### config.mk
export PLATFORM = ihp-sg13g2
export DESIGN_NAME = revaluate_batch_scheduler
export DESIGN_NICKNAME = d
export VERILOG_FILES = /design/src/rtl/revaluate_pkg.sv /design/src/rtl/revaluate_watchdog.sv /design/src/rtl/revaluate_batch_scheduler.sv
export SDC_FILE = /design/constraint.sdc
export NUM_CORES = 1
export LEC_CHECK = 0
export ABC_AREA = 0
export BUFFER_PORTS_ARGS = -buffer_cell sg13g2_buf_2
export CORE_ASPECT_RATIO = 1.4
export CORE_UTILIZATION = 62
export CTS_BUF_LIST = sg13g2_buf_16
export CTS_CLUSTER_DIAMETER = 40
export DETAILED_ROUTE_END_ITERATION = 8
export PLACE_DENSITY = 0.91
export SLEW_MARGIN = 20
export SYNTH_ARGS = -nofsm -noshare
export SYNTH_HDL_FRONTEND = slang
export SYNTH_SLANG_ARGS = --single-unit
### constraint.sdc
create_clock -name clk -period 2.2 [get_ports clk]
set_input_delay 0.22 -clock clk [delete_from_list [all_inputs] [get_ports clk]]
set_output_delay 0.22 -clock clk [all_outputs]
set_load 0.005 [all_outputs]
### src/rtl/revaluate_pkg.sv
// Shared definitions for the revaluate batch sequencer: state encoding,
// default sizing and a width helper for small index counters.
package revaluate_pkg;

    localparam int REV_STATE_W     = 4;
    localparam int DEF_NUM_ROUNDS  = 24;
    localparam int DEF_NUM_STAGES  = 4;
    localparam int DEF_BLK_W       = 8;
    localparam int DEF_TIMEOUT     = 255;

    typedef enum logic [REV_STATE_W-1:0] {
        ST_IDLE    = 4'd0,
        ST_LOAD    = 4'd1,
        ST_WAIT_RD = 4'd2,
        ST_ISSUE   = 4'd3,
        ST_WAIT_ST = 4'd4,
        ST_STORE   = 4'd5,
        ST_WAIT_WR = 4'd6,
        ST_NEXT    = 4'd7,
        ST_DONE    = 4'd8,
        ST_ERR     = 4'd9
    } rev_state_e;

    // A counter over n values still needs one bit when n is 1.
    function automatic int idx_width(input int n);
        return (n > 1) ? $clog2(n) : 1;
    endfunction

endpackage

### src/rtl/revaluate_watchdog.sv
// Cycle counter that flags a handshake which has waited TIMEOUT cycles.
// Saturates at TIMEOUT so a long stall cannot wrap back to a safe value.
module revaluate_watchdog
    import revaluate_pkg::*;
#(
    parameter int TIMEOUT = DEF_TIMEOUT
) (
    input  logic clk,
    input  logic rst,
    input  logic clear,
    input  logic enable,
    output logic expired
);

    localparam int CNT_W = (TIMEOUT > 0) ? $clog2(TIMEOUT + 1) : 1;
    localparam logic [CNT_W-1:0] LIMIT = CNT_W'(TIMEOUT);

    logic [CNT_W-1:0] count;

    always_ff @(posedge clk or negedge rst) begin
        if (!rst) begin
            count <= '0;
        end else if (clear) begin
            count <= '0;
        end else if (enable && (count != LIMIT)) begin
            count <= count + 1'b1;
        end
    end

    assign expired = enable && (count == LIMIT);

endmodule

### src/rtl/revaluate_batch_scheduler.sv
// Sequences load / NUM_ROUNDS x NUM_STAGES stage handshakes / store for each
// block of a batch, with a watchdog turning a hung handshake into sticky err.
module revaluate_batch_scheduler
    import revaluate_pkg::*;
#(
    parameter  int NUM_ROUNDS = DEF_NUM_ROUNDS,
    parameter  int NUM_STAGES = DEF_NUM_STAGES,
    parameter  int BLK_W      = DEF_BLK_W,
    parameter  int TIMEOUT    = DEF_TIMEOUT,
    localparam int SEL_W      = idx_width(NUM_STAGES),
    localparam int RND_W      = idx_width(NUM_ROUNDS)
) (
    input  logic             clk,
    input  logic             rst,
    input  logic             start,
    input  logic [BLK_W-1:0] num_blocks,
    output logic             read_file,
    input  logic             read_ready,
    output logic             stage_start,
    output logic [SEL_W-1:0] stage_sel,
    output logic [RND_W-1:0] round_idx,
    input  logic             stage_done,
    output logic             write_file,
    input  logic             write_ack,
    output logic [BLK_W-1:0] blk_idx,
    output logic             busy,
    output logic             finish,
    output logic             err
);

    localparam logic [SEL_W-1:0] LAST_STAGE = SEL_W'(NUM_STAGES - 1);
    localparam logic [RND_W-1:0] LAST_ROUND = RND_W'(NUM_ROUNDS - 1);

    rev_state_e       state;
    rev_state_e       state_next;
    logic [BLK_W-1:0] num_blocks_q;
    logic [BLK_W-1:0] last_blk;
    logic             wd_clear;
    logic             wd_enable;
    logic             wd_expired;
    logic             enter_err;
    logic             accept_start;

    assign last_blk     = num_blocks_q - 1'b1;
    assign accept_start = start && ((state == ST_IDLE) || (state == ST_ERR));

    // Every wait state is entered from exactly one pulse state, so clearing
    // there guarantees a fresh count on the first waiting cycle.
    assign wd_clear  = (state == ST_LOAD) || (state == ST_ISSUE) || (state == ST_STORE);
    assign wd_enable = (state == ST_WAIT_RD) || (state == ST_WAIT_ST) || (state == ST_WAIT_WR);

    revaluate_watchdog #(
        .TIMEOUT (TIMEOUT)
    ) u_watchdog (
        .clk     (clk),
        .rst     (rst),
        .clear   (wd_clear),
        .enable  (wd_enable),
        .expired (wd_expired)
    );

    always_ff @(posedge clk or negedge rst) begin
        if (!rst) begin
            state <= ST_IDLE;
        end else begin
            state <= state_next;
        end
    end

    always_comb begin
        state_next  = state;
        enter_err   = 1'b0;
        read_file   = 1'b0;
        stage_start = 1'b0;
        write_file  = 1'b0;
        finish      = 1'b0;
        busy        = 1'b1;
        case (state)
            ST_IDLE, ST_ERR: begin
                busy = 1'b0;
                if (start) begin
                    state_next = (num_blocks == '0) ? ST_DONE : ST_LOAD;
                end
            end
            ST_LOAD: begin
                read_file  = 1'b1;
                state_next = ST_WAIT_RD;
            end
            ST_WAIT_RD: begin
                if (read_ready) begin
                    state_next = ST_ISSUE;
                end else if (wd_expired) begin
                    enter_err = 1'b1;
                end
            end
            ST_ISSUE: begin
                stage_start = 1'b1;
                state_next  = ST_WAIT_ST;
            end
            ST_WAIT_ST: begin
                if (stage_done) begin
                    if ((stage_sel == LAST_STAGE) && (round_idx == LAST_ROUND)) begin
                        state_next = ST_STORE;
                    end else begin
                        state_next = ST_ISSUE;
                    end
                end else if (wd_expired) begin
                    enter_err = 1'b1;
                end
            end
            ST_STORE: begin
                write_file = 1'b1;
                state_next = ST_WAIT_WR;
            end
            ST_WAIT_WR: begin
                if (write_ack) begin
                    state_next = ST_NEXT;
                end else if (wd_expired) begin
                    enter_err = 1'b1;
                end
            end
            ST_NEXT: begin
                state_next = (blk_idx == last_blk) ? ST_DONE : ST_LOAD;
            end
            ST_DONE: begin
                finish     = 1'b1;
                state_next = ST_IDLE;
            end
            default: begin
                busy       = 1'b0;
                state_next = ST_IDLE;
            end
        endcase
        if (enter_err) begin
            state_next = ST_ERR;
        end
    end

    // Stage and round counters only move on a real stage_done in WAIT_ST;
    // stray handshakes elsewhere leave every index untouched.
    always_ff @(posedge clk or negedge rst) begin
        if (!rst) begin
            num_blocks_q <= '0;
            blk_idx      <= '0;
            round_idx    <= '0;
            stage_sel    <= '0;
            err          <= 1'b0;
        end else begin
            if (accept_start) begin
                num_blocks_q <= num_blocks;
                blk_idx      <= '0;
                round_idx    <= '0;
                stage_sel    <= '0;
                err          <= 1'b0;
            end
            if (enter_err) begin
                err <= 1'b1;
            end
            if ((state == ST_WAIT_ST) && stage_done) begin
                if (stage_sel == LAST_STAGE) begin
                    stage_sel <= '0;
                    if (round_idx != LAST_ROUND) begin
                        round_idx <= round_idx + 1'b1;
                    end
                end else begin
                    stage_sel <= stage_sel + 1'b1;
                end
            end
            if ((state == ST_NEXT) && (blk_idx != last_blk)) begin
                blk_idx   <= blk_idx + 1'b1;
                round_idx <= '0;
            end
        end
    end

endmodule

==> results of run 1 <==
routing by layer:
metal   wire length [microns]  GRT usage (%)
Metal2                   4300           23.5
Metal3                   2840           11.0
Metal4                    296              0
Metal5                      0              0
power groups by stage:
stage	Clock (uW)	Sequential (uW)	Combinational [uW]
final	821	1170	591
after global routing	852	1190	665
after CTS	829	1170	591
after detailed placement	0	1180	586
after global placement	0	1170	573
after floorplan	0	1150	450
state kept, by name, summed over array words and instances (netlist names):
signal	count
num_blocks_q	8
u_watchdog.count	8
round_idx	5
err	1
stage_sel	2
blk_idx	8
state	4
layout make-up:
cell class | instances | share of cell area, %
Clock buffer | 9 | 8.48
Multi-Input combinational cell | 203 | 44.5
Inverter | 10 | 1.13
Clock inverter | 4 | 0.452
Sequential cell | 36 | 36.7
Timing Repair Buffer | 50 | 8.82
cell usage after synthesis, types with 4 or more instances:
library cell / instances / area (sq um)
nand4_1: 5 / 54.4
nor4_1: 12 / 131
nand3b_1: 7 / 88.9
nand3_1: 9 / 81.6
a21o_1: 8 / 102
or2_1: 6 / 54.4
a21oi_1: 16 / 145
dfrbpq_1: 36 / 1760
nor3_1: 9 / 81.6
a22oi_1: 4 / 43.4
buf_2: 5 / 45.4
nor2b_1: 7 / 63.5
mux2_1: 10 / 181
nand2_1: 16 / 116
nand2b_1: 11 / 99.8
inv_1: 10 / 54.4
xor2_1: 8 / 116
and2_1: 7 / 63.5
and3_1: 4 / 50.8
o21ai_1: 17 / 154
xnor2_1: 7 / 102
nor2_1: 25 / 181
kinds of logic (layout without fill, tap and decap cells):
logic type	count (synthesis)	after routing
and+or+nand+nor	129	129
muxes	10	10
buffers and inverters	17	73
DFF	36	36
AOI/OAI and AO/OA	49	49
xor gates and xnor gates	15	15
stage by stage:
| step | util, % | hold WS (ns) |
|---|---|---|
| 2_1_floorplan | - | 0.270 |
| 3_3_place_gp | 71.4 | 0.289 |
| 3_5_place_dp | 71.4 | 0.299 |
| 4_1_cts | 78.4 | 0.237 |
| 5_1_grt | 78.4 | 0.246 |
| 6_report | 78.4 | 0.244 |
path summary, 6_finish.rpt:
check | startpoint | end | cells past startpoint
hold reg to reg | u_watchdog.count[7] | u_watchdog.count[7] | 2
hold / removal | num_blocks[0] | num_blocks_q[0] | 3
setup reg to reg | state[0] | num_blocks_q[3] | 7
min in group asynchronous | rst | u_watchdog.count[3] | 1
max in group asynchronous | rst | round_idx[3] | 3
setup / recovery | state[0] | num_blocks_q[3] | 7
worst max-delay path, cell delays in order, from the launching register on:
cell and delay, ns:
dfrbpq_1 0.18, buf_1 0.13, nor2_1 0.22, nand2b_1 0.14, and3_1 0.19, buf_1 0.19
buf_1 0.19, mux2_1 0.19
cells in the final DEF (no fill, tap or decap), drive strengths merged:
cell type	instances
dfrbpq	36
nand3	9
inv	14
mux2	10
nor2b	7
a22oi	4
a21oi	18
xnor2	7
nand4	5
o21ai	17
nor2	26
nand2b	13
and4	1
nand2	16
nor4	15
or3	2
a221oi	1
or2	6
a21o	9
xor2	8
nor3	9
nand3b	7
and3	6
buf	59
and2	7
==> metrics.md, run 1 <==
| Metric | Value |
|---|---|
| Startpoint types | register |
| Max Cap Violations | 0 |
| Register area share after synthesis | a little over two fifths |
| Final hold violation count | 0 |
| Total internal power | 1940 uW |
| Post-synthesis simple-gate area fraction | 30.7% |
| Top FF cell, synth | dfrbpq_1 |
| Row cnt | 24 |
| Largest net degree at the start of global routing | 9 |
| Area delta synth->final | 19.6% |
| Core area | 6140 sq um |
| Worst IR Drop VDD | ~4.4 mV |
| CTS Hold Bufs | 0 |
| Fin. max-slew vios | 0 |
| Die Y | 130 microns |
| I/O pins | 35 |
| Starting density of the core | 65.5% |
| CTS tree | done |
| Remaining antenna violation count after routing | 0 |
| RSZ-0062 raised after global routing | false |
| Die area | between 10,000 and 15,000 sq um |
| GPL Wtd Cong | 0.492 |
| Critical path arrival | 1.58 ns |
| Clock root buffer | buf_16 |
| Detail-routed via count per cell | 6.48 |
| Crit-path max FO | 7 |
| Post-Synthesis Cells | 256 |
| Cts bufs inserted | 9 |
| Type of the tightest min-delay check | input port to register |
| Run status | finished, final reports clean |
| Vias in the first global route | 2,024 |
| H-tree depth | 3 |
| Clock power share | 31.8% |
| Initial antenna violation count | 0 |
| Sequential power share | 45.4% |
| WS Path Type | register to register |
| Multi-input gate area | 2140 sq um |
| Switch share | 25.1% |
| Distinct cells, synth | 33 |
| Syn_area_per_cell | 15.7 sq um |
| Post-route setup slack | 0.662 ns |
| P per Cell Area | approximately 540 nW/um^2 |
| Register Area | approximately 1800 sq um |
| First-pass GRT wire length | 12,400 microns |
| Setup bufs post-CTS | 0 |
| Actual slew at the worst max-slew pin | 0.325 ns |
| Post-synthesis mux area share | 4.51% |
| Drt wl/cell | 23.9 microns |
| Largest family of logic cells by synthesized area | simple AND/OR/NAND/NOR gates |
| Crit. End Element | register |
| CTS Buffer Depth | 2 |
| # DRC | 0 |
| Tapcell Cnt | 0 |
| Tmin final | 1.54 ns |
| Worst slew margin | 87.1% |
| Antenna Cells | 0 |
| Sw Pwr | 648 uW |
| Clock sink total | 36 |
| WL final | around 7400 microns |
| XOR/XNOR Fraction of Synth Area | 5.41% |
| CTS clk-pin slew, worst paths | 0.02 ns |
| Syn Nets | 270 |
| Yosys warning count | 1 |
| Clock Skew | 0.00225 ns |
| Netlist Area Pre-Place | roughly 4000 sq um |
| Leakage | 0.119 uW |
| Max-fanout violation count | 0 |
| Placed Instances | ~300 |
| Setup-failing EPs final | 0 |
| Overall power | 2590 uW |
| Max frequency | roughly 0.65 GHz |
| Setup TNS | 0 ns |
| Placed Area | 4380 sq um |
| Vias | 2,023 |
| Final cycle utilization of the critical path | 69.9% |
| Fraction of layout cells with a size suffix above 1 | 17.3% |
| Compound-Gate Fraction of Synth Area | approximately an eighth |
| Nets@finish | 324 |
| Final cell count without fillers | 312 |
| Fillers | 245 |
| Port bufs | 34 |
| Post-CTS sizing | 0 |
| Combinational Power Share | between 20% and 30% |
| Worst slack at placement | 0.673 ns |
| DP HPWL | 5700 microns |
| Skew-Pair Late Insertion Delay | 0.16 ns |
| R2R setup slack | 0.66 ns |
| Flops & latches, synth | 36 |
| Drt initial violations | 108 |
| TritonRoute pass-1 iters | 4 |
| Fin area | approximately 4800 sq um |
| Die W | between 100 and 150 microns |
| Overflow after GRT | 0 |
| Data required time at the worst endpoint | 2.24 ns |
| GRT Overall Usage | ~8% |
Note: power is estimated with default switching activity, not from simulation.
==> run 2, diff against run 1 <==
--- a/config.mk
+++ b/config.mk
@@ -8,11 +8,11 @@
 export ABC_AREA = 0
 export BUFFER_PORTS_ARGS = -buffer_cell sg13g2_buf_2
 export CORE_ASPECT_RATIO = 1.4
-export CORE_UTILIZATION = 62
+export CORE_UTILIZATION = 52
 export CTS_BUF_LIST = sg13g2_buf_16
 export CTS_CLUSTER_DIAMETER = 40
 export DETAILED_ROUTE_END_ITERATION = 8
-export PLACE_DENSITY = 0.91
+export PLACE_DENSITY = 0.82
 export SLEW_MARGIN = 20
 export SYNTH_ARGS = -nofsm -noshare
 export SYNTH_HDL_FRONTEND = slang
==> constraint.sdc (replaced) <==
create_clock -name clk -period 1.4 [get_ports clk]
set_input_delay 0.14 -clock clk [delete_from_list [all_inputs] [get_ports clk]]
set_output_delay 0.14 -clock clk [all_outputs]
set_load 0.005 [all_outputs]
==> run 2 against run 1 <==
  * The flow now finishes with violations (negative setup slack)
  * First-iteration DRC count rose by 56%
  * Utilization shrank 11 points
  * Register-to-register slack worse by 0.67 ns
  * Non-clock buffer count up 22
  * Critical path depth grew 2
  * Wire length rose by 7.1%
  * Sequential share of layout area fell by 1.6 points
  * Sequential cell count is the same
  * Clock power increased by 57%
  * Largest cell class unchanged
  * Largest power group unchanged
==> metrics.md, run 2 (synthesized netlist as in run 1, its figures left out) <==
| Metric | Value |
|---|---|
| Initial antenna violation count | 0 (unchanged) |
| Largest net degree at the start of global routing | 9 (unchanged) |
| WS Path Type | register to register (unchanged) |
| Fin. max-slew vios | 0 (unchanged) |
| CTS Hold Bufs | 0 (unchanged) |
| Overflow after GRT | 0 (unchanged) |
| Clock sink total | 36 (unchanged) |
| Reg-to-reg startpoint | blk_idx[7] (was state[0]) |
| H-tree depth | 3 (unchanged) |
| DP HPWL | 5830 microns (was 5700 microns) |
| Metal3 routed WL | 3080 microns (was 2840 microns) |
| Drt wl/cell | 23.9 microns (about the same) |
| Port bufs | 34 (unchanged) |
| Worst Hold End | num_blocks_q[0] (unchanged) |
| Data required time at the worst endpoint | 1.44 ns (was 2.24 ns) |
| Crit-path max FO | 7 (unchanged) |
| Starting density of the core | 53.3% (was 65.5%) |
| CTS tree | done (unchanged) |
| Drt initial violations | 168 (was 108) |
| Commonest non-fill, non-tap cells in the layout | buf_2 (39), dfrbpq_1 (33), buf_1 (32), nor2_1 (24), o21ai_1 (17) (was dfrbpq_1 (36), buf_2 (34), nor2_1 (25), o21ai_1 (17)) |
| Core area | 7540 sq um (was 6140 sq um) |
| Core Util, Final | 66.9% (was 78.4%) |
| Leakage | 0.182 uW (was 0.119 uW) |
| CTS Buffer Depth | 2 (unchanged) |
| Hold_sp | num_blocks[0] (unchanged) |
| Max Cap Violations | 0 (unchanged) |
| Area delta synth->final | 25.4% (was 19.6%) |
| Final cycle utilization of the critical path | 101% (was 69.9%) |
| Tmin final | 1.41 ns (was 1.54 ns) |
| P per Cell Area | 836 nW/um^2 (was 538 nW/um^2) |
| R2R setup slack | -0.008 ns (was 0.66 ns) |
| # DRC | 0 (unchanged) |
| Actual slew at the worst max-slew pin | 0.314 ns (was 0.325 ns) |
| Worst IR Drop VDD | 6.96 mV (was 4.44 mV) |
| TritonRoute pass-1 iters | 4 (unchanged) |
| First-pass GRT wire length | 12,500 microns (was 12,400 microns) |
| Setup TNS | -0.00778 ns (was 0 ns) |
| Max frequency | 0.710 GHz (was 0.650 GHz) |
| Post-route setup slack | -0.00778 ns (was 0.662 ns) |
| Row cnt | 27 (was 24) |
| R2R cell count | 9 (was 7) |
| CTS clk-pin slew, worst paths | 0.02 ns (about the same) |
| Vias | 2,122 (was 2,023) |
| Fraction of layout cells with a size suffix above 1 | 21.0% (was 17.3%) |
| Antenna Cells | 0 (unchanged) |
| FF-to-FF End | blk_idx[1] (was num_blocks_q[3]) |
| Critical path arrival | 1.45 ns (was 1.58 ns) |
| Die area | 15,200 sq um (was 13,400 sq um) |
| Skew-Pair Late Insertion Delay | 0.16 ns (about the same) |
| Die W | 109 microns (was 103 microns) |
| Metal4 WL | 314 microns (was 296 microns) |
| Setup-failing EPs final | 1 (was 0) |
| WL final | 7970 microns (was 7440 microns) |
| Vias in the first global route | 2,007 (was 2,024) |
| WL Metal2 | 4550 microns (was 4300 microns) |
| Failing checks | negative setup slack |
| Clock Skew | 0.00365 ns (was 0.00225 ns) |
| Commonest non-fill, non-tap cell in the layout | buf_2 (was dfrbpq_1) |
| Die Y | 139 microns (was 130 microns) |
| Startpoint types | register (unchanged) |
| Tapcell Cnt | 0 (unchanged) |
| Hold path cells | 3 (unchanged) |
| Remaining antenna violation count after routing | 0 (unchanged) |
| Worst slew margin | 87.5% (was 87.1%) |
| Type of the tightest min-delay check | input port to register (unchanged) |
| Clock root buffer | buf_16 (unchanged) |
| Placed Area | 4480 sq um (was 4380 sq um) |
| I/O pins | 35 (unchanged) |
| Final hold violation count | 0 (unchanged) |
| Detail-routed via count per cell | 6.35 (was 6.48) |
| Fin area | 5050 sq um (was 4810 sq um) |
| Nets@finish | 346 (was 324) |
| Crit. End Element | register (unchanged) |
| Regs by FF count | blk_idx (8), num_blocks_q (8), u_watchdog.count (8) (unchanged) |
| Run status | finished with violations (was finished, final reports clean) |
| Max-fanout violation count | 0 (unchanged) |
| Cts bufs inserted | 9 (unchanged) |
| GRT Overall Usage | 7.47% (was 8.22%) |
| GPL Wtd Cong | 0.497 (was 0.492) |
-- run 2: cell count changes in the layout (fill, tap and decap cells not counted), sizes merged --
cell,change
buf,+22
-- run 2: what timing repair did --
item,in CTS,in global routing
setup endpoints to repair,7,11
setup buffers,2,7
pin swaps,1,6
resized for setup,0,13
-- run 2: stage by stage --
step	instances	hold WS [ns]	worst slack [ns]	power, uW
3_3_place_gp	312	0.289	0.0844	2790
5_1_grt	334	0.145	-0.0473	4420
4_1_cts	327	0.138	0.0382	4160
3_5_place_dp	312	0.300	0.00759	2820
2_1_floorplan	256	0.236	0.111	2510
6_report	334	0.151	-0.00778	4220
-- run 2: routing by layer --
layer	part of all wire (%)	global-route usage (%)
Metal5	0.40	0
Metal4	3.9	0
Metal3	39	9.79
Metal2	57	21.8
-- run 2: power by group --
| part | switching, uW | total [uW] | internal (uW) |
|---|---|---|---|
| clock | 352 | 1290 | 940 |
| combinational | 598 | 1100 | 498 |
| sequential | 142 | 1830 | 1690 |
| total | 1090 | 4220 | 3130 |
-- run 2: worst max-delay path by stage --
stage / from / end / slack, ns / cells past startpoint
after floorplan: blk_idx[7] / blk_idx[2] / 0.11 / 6
after global placement: blk_idx[7] / round_idx[4] / 0.08 / 8
after detailed placement: blk_idx[7] / round_idx[3] / 0.008 / 8
after CTS: blk_idx[7] / round_idx[3] / 0.04 / 9
after global routing: num_blocks_q[1] / blk_idx[1] / -0.05 / 9
final: blk_idx[7] / blk_idx[1] / -0.008 / 9
-- run 2: critical path, cell delays in order, from the launching register on --
cell	delay, ns
dfrbpq_2	0.19
xor2_1	0.12
buf_2	0.11
nor4_1	0.18
o21ai_1	0.11
and2_2	0.11
a21o_1	0.12
a21oi_2	0.13
buf_1	0.12
a21o_1	0.11
-- run 2: layout make-up --
type,instances,area (sq um)
fillers,404,2500
repair buffers,72,601
inverters,10,54.4
clock inverters,4,21.8
clock buffers,9,408
multi-input cells,203,2190
flip-flops and latches,36,1770
==> run 3, diff against run 2 <==
--- a/config.mk
+++ b/config.mk
@@ -7,6 +7,7 @@
 export LEC_CHECK = 0
 export ABC_AREA = 0
 export BUFFER_PORTS_ARGS = -buffer_cell sg13g2_buf_2
+export CAP_MARGIN = 20
 export CORE_ASPECT_RATIO = 1.4
 export CORE_UTILIZATION = 52
 export CTS_BUF_LIST = sg13g2_buf_16
==> constraint.sdc (replaced) <==
create_clock -name clk -period 1.4 [get_ports clk]
set_input_delay 0.28 -clock clk [delete_from_list [all_inputs] [get_ports clk]]
set_output_delay 0.28 -clock clk [all_outputs]
set_load 0.005 [all_outputs]
==> run 3 against run 2 <==
  * The flow still finishes with violations (negative setup slack)
  * Sequential share of layout area fell by 0.22 points
  * Setup slack got worse by 0.0060 ns
  * Final area up 0.54%
  * Sequential power barely moved
  * Hold slack better by 0.14 ns
  * Combinational power about the same
  * Wire length rose by 0.48%
  * Critical path type unchanged
==> metrics.md, run 3 (synthesized netlist as in run 1, its figures left out) <==
| Metric | Value |
|---|---|
| Die W | 109 microns (unchanged) |
| Row cnt | 27 (unchanged) |
| Nets@finish | 348 (was 346) |
| Crit. End Element | register (unchanged) |
| Metal3 routed WL | 3000 microns (was 3080 microns) |
| Remaining antenna violation count after routing | 0 (unchanged) |
| Actual slew at the worst max-slew pin | 0.306 ns (was 0.314 ns) |
| Multi-input gate area | 2210 sq um (was 2190 sq um) |
| Fillers | 374 (was 404) |
| Cts bufs inserted | 9 (unchanged) |
| Clock root buffer | buf_16 (unchanged) |
| Max frequency | 0.707 GHz (was 0.710 GHz) |
| CTS Buffer Depth | 2 (unchanged) |
| I/O pins | 35 (unchanged) |
| Commonest non-fill, non-tap cell in the layout | buf_2 (unchanged) |
| Regs by FF count | blk_idx (8), num_blocks_q (8), u_watchdog.count (8) (unchanged) |
| CP max stage delay | 0.22 ns (was 0.19 ns) |
| Setup TNS | -0.0457 ns (was -0.00778 ns) |
| GPL Wtd Cong | 0.492 (was 0.497) |
| Critical-path cell list | xor2_1 -> buf_2 -> nor4_1 -> o21ai_1 -> and2_2 -> a21o_1 -> a21oi_2 -> buf_1 -> a21o_1 (unchanged) |
| Failing checks | negative setup slack (unchanged) |
| Final cell count without fillers | 336 (was 334) |
| Tmin final | 1.41 ns (about the same) |
| Run status | finished with violations (unchanged) |
| Vias | 2,169 (was 2,122) |
| CTS clk-pin slew, worst paths | 0.02 ns (about the same) |
| Post-route setup slack | -0.0138 ns (was -0.00778 ns) |
| Overall power | 4230 uW (was 4220 uW) |
| Port bufs | 34 (unchanged) |
| Setup-failing EPs final | 5 (was 1) |
| Startpoint types | register (unchanged) |
| H-tree depth | 3 (unchanged) |
| Detail-routed via count per cell | 6.46 (was 6.35) |
| DP HPWL | 5790 microns (was 5830 microns) |
| WL Metal2 | 4550 microns (about the same) |
| Register Area | 1770 sq um (about the same) |
| Max Cap Violations | 0 (unchanged) |
| Drt initial violations | 142 (was 168) |
| Die Y | 139 microns (unchanged) |
| Final cycle utilization of the critical path | 101% (about the same) |
| RSZ-0062 raised after global routing | true |
| Leakage | 0.189 uW (was 0.182 uW) |
| TritonRoute pass-1 iters | 4 (unchanged) |
| Data required time at the worst endpoint | 1.44 ns (about the same) |
| CTS tree | done (unchanged) |
| Drt wl/cell | 23.8 microns (was 23.9 microns) |
| CTS Hold Bufs | 0 (unchanged) |
| Core area | 7540 sq um (unchanged) |
| Clock Skew | 0.00168 ns (was 0.00365 ns) |
| # DRC | 0 (unchanged) |
| First-pass GRT wire length | 12,500 microns (about the same) |
| Largest net degree at the start of global routing | 9 (unchanged) |
| P per Cell Area | 834 nW/um^2 (was 836 nW/um^2) |
| Skew-Pair Late Insertion Delay | 0.16 ns (about the same) |
| GRT Overall Usage | 7.56% (was 7.47%) |
| Max-fanout violation count | 0 (unchanged) |
| Die area | 15,200 sq um (unchanged) |
| Initial antenna violation count | 0 (unchanged) |
| Antenna Cells | 0 (unchanged) |
| Fin. max-slew vios | 0 (unchanged) |
| Clock sink total | 36 (unchanged) |
| Final hold violation count | 0 (unchanged) |
| WS Path Type | register to register (unchanged) |
| WL final | 8010 microns (was 7970 microns) |
| Metal4 WL | 431 microns (was 314 microns) |
| Critical path arrival | 1.46 ns (was 1.45 ns) |
| Crit-path max FO | 7 (unchanged) |
| Fraction of layout cells with a size suffix above 1 | 21.1% (was 21.0%) |
| Type of the tightest min-delay check | input port to register (unchanged) |
| Crit path top cell by count | a21o_1 (unchanged) |
| Worst slew margin | 87.8% (was 87.5%) |
| Placed Instances | 314 (was 312) |
| Overflow after GRT | 0 (unchanged) |
| Commonest non-fill, non-tap cells in the layout | buf_2 (41), dfrbpq_1 (34), buf_1 (33), nor2_1 (25), o21ai_1 (17) (was buf_2 (39), dfrbpq_1 (33), buf_1 (32), nor2_1 (24), o21ai_1 (17)) |
| Worst IR Drop VDD | 6.68 mV (was 6.96 mV) |
| Tapcell Cnt | 0 (unchanged) |
| Worst path slowest cell | xor2_1 (was dfrbpq_2) |
| Area delta synth->final | 26.1% (was 25.4%) |
| Vias in the first global route | 2,064 (was 2,007) |
| Starting density of the core | 53.3% (unchanged) |
## run 3: cell types whose count changed in the layout (fill, tap and decap cells not counted), sizes merged
cell / delta
buf: +2
## run 3: final cells by class
class                   instances  area share (%)
clock buffers                   9            8.05
clock inverters                 4           0.429
inverters                      10            1.07
multi-input cells             203            43.6
flip-flops and latches         36            34.8
repair buffers                 74            12.1
## run 3: worst max-delay path: cells and delay by family (launching register included)
kind,cells,cell delay (ns)
simple gates,2,0.18
buf+inv,2,0.28
compound gates,4,0.42
xor+xnor,1,0.22
flops,1,0.18
## run 3: worst paths after layout
kind / from / end / slack, ns / depth (start not counted)
worst max-delay path: num_blocks_q[7] / blk_idx[4] / -0.01 / 9
worst min-delay path: num_blocks[0] / num_blocks_q[0] / 0.29 / 3
worst max register to register: num_blocks_q[7] / blk_idx[4] / -0.01 / 9
worst min register to register: u_watchdog.count[7] / u_watchdog.count[7] / 0.31 / 2
max in group asynchronous: rst / num_blocks_q[7] / 0.72 / 2
min in group asynchronous: rst / u_watchdog.count[2] / 0.39 / 1
## run 3: report_power, final
part	switching, uW	internal, uW	total [uW]
combinational	602	508	1110
sequential	145	1690	1830
clock	349	940	1290
## run 3: metrics by stage
step	area, sq um	hold WS, ns	util (%)	setup WS, ns
2_1_floorplan	4020	0.270	-	0.111
3_3_place_gp	4490	0.287	59.5	0.0872
3_5_place_dp	4490	0.293	59.5	0.0292
4_1_cts	4960	0.277	65.8	0.00418
5_1_grt	5070	0.289	67.2	-0.0912
6_report	5070	0.287	67.2	-0.0138
## run 3: layer usage
layer	share of wire, %	up-vias	global-route usage [%]
Metal1	-	1099	-
Metal4	5.4	5	0.0958
Metal3	37	90	9.91
Metal2	57	975	21.9
Metal5	0.34	-	0
## run 3: repair_timing
item	in CTS	in global routing
pin swaps	0	5
setup buffers	0	9
setup endpoints to repair	3	14
resized for setup	4	11
